==> config.mk <==
export PLATFORM = ihp-sg13g2
export DESIGN_NAME = upm_address_decoder_seq
export DESIGN_NICKNAME = d
export VERILOG_FILES = /design/src/rtl/upm_address_decoder_seq.sv
export SDC_FILE = /design/constraint.sdc
export NUM_CORES = 1
export LEC_CHECK = 0
export ABC_AREA = 0
export BUFFER_PORTS_ARGS = -buffer_cell sg13g2_buf_2
export CAP_MARGIN = 30
export CORE_MARGIN = 24
export CORE_UTILIZATION = 48
export DETAILED_ROUTE_END_ITERATION = 16
export PLACE_DENSITY = 0.8
export SLEW_MARGIN = 20
export SYNTH_ARGS = -nofsm -noshare
export SYNTH_HDL_FRONTEND = slang
export SYNTH_SLANG_ARGS = --single-unit
==> constraint.sdc <==
create_clock -name clk -period 1 [get_ports clk]
set_input_delay 0.2 -clock clk [delete_from_list [all_inputs] [get_ports clk]]
set_output_delay 0.2 -clock clk [all_outputs]
set_load 0.1 [all_outputs]
==> src/rtl/upm_address_decoder_seq.sv <==
// Registered, handshaked UPM address decoder: accepts an address on valid/ready,
// holds a one-hot select for HOLD_CYCLES, then idles GAP_CYCLES before the next accept.
module upm_address_decoder_seq #(
  parameter int WIDTH       = 4,
  parameter int NUM_OUTPUTS = 2**WIDTH,
  parameter bit ZERO_NULL   = 1'b1,
  parameter int HOLD_CYCLES = 1,
  parameter int GAP_CYCLES  = 0
) (
  input  logic                   clk,
  input  logic                   rst_n,
  input  logic                   req_valid,
  input  logic [WIDTH-1:0]       req_address,
  output logic                   req_ready,
  output logic [NUM_OUTPUTS-1:0] dec_address,
  output logic                   dec_active,
  output logic                   dec_done,
  output logic                   dec_err
);

  localparam logic [1:0] ST_IDLE   = 2'd0;
  localparam logic [1:0] ST_ACTIVE = 2'd1;
  localparam logic [1:0] ST_GAP    = 2'd2;

  localparam logic [7:0] HOLD_LOAD = 8'(HOLD_CYCLES - 1);
  localparam logic [7:0] GAP_LOAD  = 8'((GAP_CYCLES > 0) ? (GAP_CYCLES - 1) : 0);
  // One extra bit so that NUM_OUTPUTS == 2**WIDTH does not wrap to zero.
  localparam logic [WIDTH:0] LIMIT = (WIDTH + 1)'(NUM_OUTPUTS);

  logic [1:0]             state_reg;
  logic [1:0]             state_next;
  logic [7:0]             count_reg;
  logic [7:0]             count_next;
  logic [NUM_OUTPUTS-1:0] sel_onehot;
  logic [NUM_OUTPUTS-1:0] dec_address_next;
  logic                   dec_done_next;
  logic                   dec_err_next;
  logic                   accept;
  logic                   addr_in_range;
  logic                   addr_null;

  genvar gi;
  generate
    for (gi = 0; gi < NUM_OUTPUTS; gi++) begin : g_sel
      assign sel_onehot[gi] = (req_address == WIDTH'(gi));
    end
  endgenerate

  assign accept        = req_valid && req_ready;
  assign addr_in_range = ({1'b0, req_address} < LIMIT);
  assign addr_null     = ZERO_NULL && (req_address == '0);

  always_comb begin
    state_next       = state_reg;
    count_next       = count_reg;
    dec_address_next = dec_address;
    dec_done_next    = 1'b0;
    dec_err_next     = 1'b0;
    case (state_reg)
      ST_IDLE: begin
        dec_address_next = '0;
        if (accept) begin
          if (!addr_in_range) begin
            dec_err_next = 1'b1;
          end else if (addr_null) begin
            dec_done_next = 1'b1;
          end else begin
            state_next       = ST_ACTIVE;
            count_next       = HOLD_LOAD;
            dec_address_next = sel_onehot;
          end
        end
      end
      ST_ACTIVE: begin
        if (count_reg != 8'd0) begin
          count_next = count_reg - 8'd1;
        end else begin
          // Dropping the select before returning to IDLE gives break-before-make.
          dec_address_next = '0;
          dec_done_next    = 1'b1;
          if (GAP_CYCLES > 0) begin
            state_next = ST_GAP;
            count_next = GAP_LOAD;
          end else begin
            state_next = ST_IDLE;
          end
        end
      end
      ST_GAP: begin
        if (count_reg != 8'd0) begin
          count_next = count_reg - 8'd1;
        end else begin
          state_next = ST_IDLE;
        end
      end
      default: begin
        state_next       = ST_IDLE;
        dec_address_next = '0;
      end
    endcase
  end

  always_ff @(posedge clk or negedge rst_n) begin
    if (!rst_n) begin
      state_reg   <= ST_IDLE;
      count_reg   <= 8'd0;
      dec_address <= '0;
      dec_active  <= 1'b0;
      dec_done    <= 1'b0;
      dec_err     <= 1'b0;
      req_ready   <= 1'b0;
    end else begin
      state_reg   <= state_next;
      count_reg   <= count_next;
      dec_address <= dec_address_next;
      dec_active  <= |dec_address_next;
      dec_done    <= dec_done_next;
      dec_err     <= dec_err_next;
      req_ready   <= (state_next == ST_IDLE);
    end
  end

endmodule
==> flow_metrics.tcl, run 1 <==
set metrics [dict create \
    drtIter0Drc 100 \
    metal3_length_mm 2.08 \
    fin_nets 198 \
    pwr_density_cell_nw_per_um2 1260 \
    hold_viol_final 0 \
    busiest_layer "Metal2" \
    cp_max_fo 7 \
    peakVddDrop_mv 8.15 \
    ant_nets 0 \
    std_cell_rows 18 \
    nFillCells 255 \
    cpPeakStageDelay_ps 190 \
    core_um2 4900 \
    crit_buf_inv 1 \
    crit_required_ps 1100 \
    die_w_um 120 \
    hold_class "in -> async" \
    power.internal_mw 2.73 \
    synthesis.nets 143 \
    post-route-drc-count 0 \
    clockPowerShare 0.170 \
    final_cell_mix "buf_2 (30), buf_1 (23), dfrbpq_1 (23)" \
    fin_skew_ps 5.98 \
    yosys_warnings 1 \
    via_per_inst 5.94 \
    synth.distinct_cells 28 \
    io-pin-count 27 \
    grt_pass1_wl_mm 7.81 \
    status "finished clean" \
    cts.path.max_buffers 2 \
    rsz0062_at_grt "yes" \
    htreeDepth 3 \
    cts_buffers 9 \
    clkLatencyLatePin_ps 220 \
    drtPass1Iterations 4 \
    start_util 0.514 \
    yosysTopAreaCellShare 0.564 \
    start_kind "flip-flop" \
    fanout_violations 0 \
    fp.dieArea_um2 14500 \
    setup_viol 0 \
    io_buffers 25 \
    tapCellCount 0 \
    grt_max_degree 9 \
    drive_gt1_frac 0.296 \
    syn-mean-instance-area_um2 18.5 \
    relSlewSlack 0.900 \
    crit_path_top_delay_cell "dfrbpq_2" \
    antenna_cells 0 \
    metal2_usage 0.133 \
    ys_seq_area_frac 0.564 \
    wl_mm 4.80 \
    crit_path_start "count_reg[2]" \
    power_frac_seq 0.523 \
    final_common_cell "buf_2" \
    comb_power_share 0.307 \
    clk_pin_slew_ps 40 \
    fmax_mhz 1000 \
    use_metal3 0.0779 \
    max-cap-violations 0 \
    wire_per_inst_um 24.5 \
    worst_pin_slew_ps 251 \
    synth_area_leaders "dfrbpq_1 (56%), a21o_1 (8.1%), nor2_1 (4.9%), nor4_2 (2.6%), a22oi_1 (2.6%)" \
    p_sw_mw 1.14 \
    cts-root-buf "buf_4" \
    min_period_ps 996 \
    cts_tree "built" \
    critical_path_arrival_ps 1090 \
    slew_viol_final 0 \
    ys_ff_latch 29 \
    hold_slack_ps 227 \
    end_kind "flip-flop" \
    grt_pass1_vias 1225 \
    syn_area_um2 2520 \
    fin_crit_sh 0.996 \
    synth_cells 136 \
    cp_top_family "simple AND/OR/NAND/NOR gates" \
    gr-usage-all-layers 0.0511 \
    dp_hpwl_mm 3.76 \
    synthToLayoutAreaGrowth_pct 21.8 \
    wl_metal4_um 90 \
    grt_use_metal4 0 \
    cts_sinks 29 \
    wl_metal2_mm 2.63 \
    vias 1165 \
    yosys.area.top_type "dfrbpq_1" \
    tns_ps 0 \
    path_cells "nor4_2 > and2_2 > o21ai_1 > buf_2 > a21o_1" \
    die_h_um 120 \
    p_leak_nw 131 \
    antenna_found_initial 0 \
    largest_reg_flops 16 \
    path_class "reg -> reg" \
    rr_startpoint "count_reg[2]" \
    gr-total-overflow 0 \
    gp_congestion 0.535 \
    switching_share 0.295 \
]
-- final timing paths --
path                                         to  slack, ps  cells past startpoint
worst max-delay path             dec_address[1]          4                      5
worst min-delay path            dec_address[14]        230                      1
worst max register to register   dec_address[1]          4                      5
worst min register to register   dec_address[0]        290                      1
max in group asynchronous          count_reg[0]        500                      2
min in group clk                 dec_address[0]        290                      1
-- Yosys cell counts, drive strengths merged --
cell type,instances
a21o,16
a21oi,6
a22oi,6
and2,5
buf,6
dfrbpq,29
inv,10
mux2,1
nand2,2
nand2b,5
nand4,3
nor2,17
nor2b,3
nor3,5
nor4,8
o21ai,7
or2,3
or3,1
or4,2
tielo,1
-- routing by layer --
layer,vias up,share of wire
Metal4,0,0.019
Metal1,618,-
Metal3,23,0.43
Metal5,-,0
Metal2,524,0.55
-- area by class of cell --
| cell class | instances | area, µm² | share of cell area |
|---|---|---|---|
| multi-input combinational | 90 | 958 | 0.312 |
| tie | 1 | 7.26 | 0.00237 |
| timing repair buffer | 50 | 434 | 0.141 |
| clock buffer | 13 | 160 | 0.0521 |
| sequential | 29 | 1430 | 0.467 |
| inverter | 10 | 59.9 | 0.0195 |
| clock inverter | 3 | 16.3 | 0.00533 |
-- worst register-to-register path: stages (launching register included) --
cell      delay (ps)
dfrbpq_2         190
nor4_2           170
and2_2           150
o21ai_1          100
buf_2            130
a21o_1           120
-- through the flow --
stage | cell area, µm² | util | setup slack, ps | power, mW | std cells
after floorplan | 2520 | - | 22.1 | 2.90 | 136
after global placement | 2820 | 0.575 | 15.8 | 3.03 | 176
after detailed placement | 2820 | 0.575 | -27.8 | 3.10 | 176
after CTS | 3000 | 0.612 | 0.969 | 3.78 | 192
after global routing | 3070 | 0.626 | -52.6 | 4.09 | 196
final | 3070 | 0.626 | 4.33 | 3.87 | 196
-- logic make-up (layout without fill, tap and decap cells) --
family,count (synthesis),count (layout),share of synthesized area
AOI/OAI and AO/OA,35,35,0.153
and+or+nand+nor,54,54,0.212
other,1,1,0.00288
DFF,29,29,0.564
muxes,1,1,0.00721
buffers and inverters,16,76,0.0605
-- power by group through the flow --
| stage | clock (mW) | combinational (mW) | sequential, mW |
|---|---|---|---|
| after floorplan | 0 | 0.671 | 2.23 |
| after global placement | 0 | 1.02 | 2.01 |
| after detailed placement | 0 | 1.08 | 2.02 |
| after CTS | 0.678 | 1.09 | 2.01 |
| after global routing | 0.735 | 1.31 | 2.04 |
| final | 0.658 | 1.19 | 2.02 |
-- what timing repair did --
| action | in CTS | in global routing |
|---|---|---|
| hold buffers | 0 | 0 |
| setup buffers | 0 | 4 |
| resized for setup | 4 | 10 |
| pin swaps | 3 | 22 |
| setup endpoints to repair | 16 | 25 |
Note: power is estimated with default switching activity, not from simulation.
==> run 2, diff against run 1 <==
--- a/config.mk
+++ b/config.mk
@@ -8,3 +8,3 @@
 export ABC_AREA = 0
-export BUFFER_PORTS_ARGS = -buffer_cell sg13g2_buf_2
+export BUFFER_PORTS_ARGS = -buffer_cell sg13g2_buf_4
 export CAP_MARGIN = 30
==> constraint.sdc (replaced) <==
create_clock -name clk -period 1 [get_ports clk]
set_input_delay 0.05 -clock clk [delete_from_list [all_inputs] [get_ports clk]]
set_output_delay 0.05 -clock clk [all_outputs]
set_load 0.1 [all_outputs]
==> flow_metrics.tcl, run 2 (synthesized netlist as in run 1, its figures left out) <==
set metrics [dict create \
    fin_crit_sh 0.967 \
    wire_per_inst_um 25.7 \
    io_buffers 25 \
    max-cap-violations 0 \
    antenna_found_initial 0 \
    nFillCells 245 \
    rsz0062_at_grt "yes" \
    p_total_mw 3.81 \
    start_kind "flip-flop" \
    fanout_violations 0 \
    grt_pass1_wl_mm 7.70 \
    gp_congestion 0.536 \
    setup_viol 0 \
    drtPass1Iterations 4 \
    clk_pin_slew_ps 40 \
    critical_path_arrival_ps 1060 \
    peakVddDrop_mv 12.8 \
    cp_max_fo 4 \
    path_class "reg -> reg" \
    io-pin-count 27 \
    crit_path_top_delay_cell "or4_2" \
    core_um2 4900 \
    dp_hpwl_mm 3.84 \
    hold_slack_ps 43.7 \
    cts_sinks 29 \
    fin_nets 195 \
    hold_viol_final 0 \
    slew_viol_final 0 \
    via_per_inst 6.35 \
    drtIter0Drc 64 \
    cts_tree "built" \
    hold_class "in -> async" \
    fp.dieArea_um2 14500 \
    fin_skew_ps 4.18 \
    cts_buffers 9 \
    cts.path.max_buffers 2 \
    final_cell_mix "buf_4 (34), dfrbpq_1 (25), buf_1 (18)" \
    end_kind "flip-flop" \
    worst_pin_slew_ps 228 \
    ctsHoldBuffers 0 \
    final_common_cell "buf_4" \
    p_leak_nw 133 \
    clkLatencyLatePin_ps 210 \
    pwr_density_cell_nw_per_um2 1220 \
    gr-usage-all-layers 0.0493 \
    rrSetupSlack_ps 30 \
    tapCellCount 0 \
    drive_gt1_frac 0.270 \
    htreeDepth 3 \
    cts-root-buf "buf_4" \
    relSlewSlack 0.909 \
    grt_max_degree 9 \
    gr-total-overflow 0 \
    antenna_cells 0 \
    synthToLayoutAreaGrowth_pct 23.7 \
    path_cells "or4_2 > or3_1 > o21ai_1 > a21oi_1" \
    min_period_ps 967 \
    cpPeakStageDelay_ps 270 \
    grt_pass1_vias 1226 \
    crit_buf_inv 0 \
    post-route-drc-count 0 \
    largest_reg_flops 16 \
    die_h_um 120 \
    fmax_mhz 1030 \
    std_cell_rows 18 \
    wl_mm 4.87 \
    cp_top_family "simple AND/OR/NAND/NOR gates" \
    start_util 0.514 \
    crit_required_ps 1090 \
    status "finished clean" \
    vias 1200 \
    final_core_util 0.636 \
    ant_nets 0 \
    die_w_um 120 \
]
-- run 2: cell types whose count changed in the layout (fill, tap and decap cells not counted), moves of 2 or more --
cell,change
dfrbpq_2,-2
buf_2,-26
dfrbpq_1,+2
buf_4,+25
buf_1,-5
-- run 2: cell type report --
cell class	count	area, µm²	area share
clock buffer	9	131	0.0419
clock inverter	3	16.3	0.00524
inverter	10	59.9	0.0192
multi-input combinational	90	943	0.303
sequential	29	1430	0.458
tie	1	7.26	0.00233
timing repair buffer	47	530	0.170
-- run 2: worst paths after layout --
kind,from,endpoint,cells past startpoint
setup / recovery,count_reg[1],count_reg[7],4
hold / removal,rst_n,count_reg[3],1
hold reg to reg,count_reg[7],count_reg[7],2
setup reg to reg,count_reg[1],count_reg[7],4
min in group clk,req_address[1],dec_address[8],3
max in group asynchronous,rst_n,count_reg[7],2
-- run 2: metrics by stage --
stage / TNS (ps) / setup slack, ps / instances / cell area, µm²
2_1_floorplan: 0 / 22.1 / 136 / 2520
3_5_place_dp: 0 / 4.61 / 171 / 2910
3_3_place_gp: 0 / 36.9 / 171 / 2910
5_1_grt: -657 / -54.3 / 189 / 3120
6_report: 0 / 33.3 / 189 / 3120
4_1_cts: 0 / 8.97 / 183 / 3060
-- run 2: where the power goes --
group / internal, mW / switching [mW]
Sequential: 1.90 / 0.121
Combinational: 0.444 / 0.742
Clock: 0.337 / 0.269
Total: 2.68 / 1.13
-- run 2: worst register-to-register path, stage delays in order (launching register included) --
cell,delay (ps)
dfrbpq_1,200
or4_2,270
or3_1,190
o21ai_1,110
a21oi_1,70
-- run 2: metal layers --
metal,track usage,up-vias,wire length (µm)
Metal5,0,-,0
Metal4,0.00132,0,144
Metal1,-,601,-
Metal3,0.0772,32,2160
Metal2,0.124,567,2560
-- run 2: repair_timing --
action / CTS / global route
gates resized for setup: 3 / 4
pin swaps: 0 / 20
endpoints found under the setup margin: 5 / 25
setup buffers: 0 / 6
==> run 3, diff against run 2 <==
ABC_AREA = 1   (was 0)
CTS_CLUSTER_SIZE = 4   (was default)
PLACE_DENSITY = 0.79   (was 0.8)
RECOVER_POWER = 100   (was default)
==> flow_metrics.tcl, run 3 <==
set metrics [dict create \
    status "finished with violations" \
    violations "setup timing" \
    ys_ff_latch 29 \
    htreeDepth 3 \
    fin_nets 248 \
    hold_class "in -> reg" \
    cts_tree "built" \
    fanout_violations 0 \
    relSlewSlack 0.828 \
    vias 1355 \
    drtIter0Drc 92 \
    dp_hpwl_mm 4.03 \
    ant_nets 0 \
    post-route-drc-count 0 \
    core_um2 5340 \
    setup_viol 27 \
    wire_per_inst_um 22.1 \
    via_per_inst 5.51 \
    largest_reg_flops 16 \
    yosys.area.top_type "dfrbpq_1" \
    cp_max_fo 4 \
    gr-usage-all-layers 0.0501 \
    crit_required_ps 1110 \
    tapCellCount 0 \
    fmax_mhz 769 \
    syn_area_um2 2670 \
    die_w_um 123 \
    start_util 0.499 \
    peakVddDrop_mv 18.6 \
    hold_slack_ps 102 \
    drtPass1Iterations 4 \
    cts.path.max_buffers 2 \
    p_leak_nw 140 \
    worst_pin_slew_ps 431 \
    cts_sinks 29 \
    fp.dieArea_um2 15000 \
    dp_cells 221 \
    synthesis.nets 167 \
    synth_cells 160 \
    die_h_um 123 \
    fin_cells 246 \
    yosys_warnings 1 \
    syn-mean-instance-area_um2 16.7 \
    ys_seq_area_frac 0.532 \
    dp_slack_ps -276 \
    io_buffers 25 \
    final_core_util 0.651 \
    gp_congestion 0.478 \
    pwr_density_cell_nw_per_um2 1220 \
    cts-root-buf "buf_4" \
    final_cell_area_um2 3480 \
    wl_mm 5.43 \
    fin_skew_ps 8.20 \
    drive_gt1_frac 0.350 \
    path_class "reg -> reg" \
    start_kind "flip-flop" \
    hold_viol_final 0 \
    critical_path_arrival_ps 1410 \
    synth_area_leaders "dfrbpq_1 (53%), nand2_2 (11%), nand2_1 (6.5%), nor2_2 (4.9%), o21ai_1 (3.7%)" \
    std_cell_rows 19 \
    grt_pass1_wl_mm 8.48 \
    dpl_cell_area_um2 3300 \
    synth_commonest_cells "dfrbpq_1 (29), nand2_2 (27), nand2_1 (24), inv_1 (14), nor2_2 (12)" \
    synth.distinct_cells 22 \
    clk_pin_slew_ps 40 \
    rsz0062_at_grt "yes" \
    gr-total-overflow 0 \
    synthToLayoutAreaGrowth_pct 30.4 \
    fin_crit_sh 1.30 \
    tns_ps -3220 \
    antenna_found_initial 0 \
    grt_max_degree 9 \
    cts_buffers 9 \
    p_total_mw 4.24 \
    max-cap-violations 0 \
    final_cell_mix "buf_1 (69), nand2_2 (40), dfrbpq_1 (25)" \
    ctsHoldBuffers 0 \
    clkLatencyLatePin_ps 220 \
    synth_ff_type "dfrbpq_1" \
    io-pin-count 27 \
    grt_pass1_vias 1358 \
    timing.final.ws_setup_ps -301 \
    end_kind "flip-flop" \
    final_common_cell "buf_1" \
    slew_viol_final 0 \
    yosysTopAreaCellShare 0.532 \
    min_period_ps 1300 \
    antenna_cells 0 \
    yosysMostFrequentCell "dfrbpq_1" \
]
run 3: cell families after synthesis:
kind of cell / synth area share
AO/OA/AOI/OAI: 0.0496
XOR/XNOR: 0.0218
buffers and inverters: 0.0659
flip-flops: 0.532
other: 0.00272
AND/OR/NAND/NOR: 0.328
run 3: cell type report:
class                           count  area [µm²]
Inverter                           16        99.8
Clock buffer                       13         160
Timing Repair Buffer               75         653
Multi-Input combinational cell    109        1120
Clock inverter                      3        16.3
Fill cell                         273        1860
Sequential cell                    29        1430
Tie cell                            1        7.26
run 3: path summary, 6_finish.rpt:
| path | startpoint | end | slack, ps | cells after the start |
|---|---|---|---|---|
| setup / recovery | count_reg[0] | dec_active | -300 | 13 |
| hold / removal | req_address[2] | dec_address[15] | 100 | 4 |
| setup reg to reg | count_reg[0] | dec_active | -300 | 13 |
| hold reg to reg | dec_address[9] | dec_address[9] | 310 | 2 |
| max in group asynchronous | rst_n | dec_address[12] | 570 | 2 |
| min in group asynchronous | rst_n | dec_address[7] | 110 | 1 |
run 3: repair_timing:
action                                 CTS  global route
setup endpoints to repair               27            28
gates resized for setup                  5            15
setup buffers                           17             9
pin swaps                                3             5
endpoints found under the hold margin    0             0
run 3: power by group:
part | switching, mW | total [mW] | internal [mW]
clock network | 0.315 | 0.697 | 0.382
logic | 0.985 | 1.60 | 0.619
registers | 0.0618 | 1.94 | 1.88
run 3: per-layer routing:
metal   wire length [µm]  track usage  up-vias
Metal3              2210       0.0749       34
Metal2              3070        0.132      618
Metal1                 -            -      703
Metal5                 0            0        -
Metal4               157            0        0
run 3: critical path, cell delays in order (launching register included):
cell and delay (ps):
dfrbpq_2 190, nor2_2 60, nand3_1 100, nor3_2 100, nand3_1 120, nand2_2 60
nand2_2 100, buf_8 110, nand2_2 30, nand2_2 60, nor2_2 80, nand2_2 60
nor2_2 60, nand2_2 50
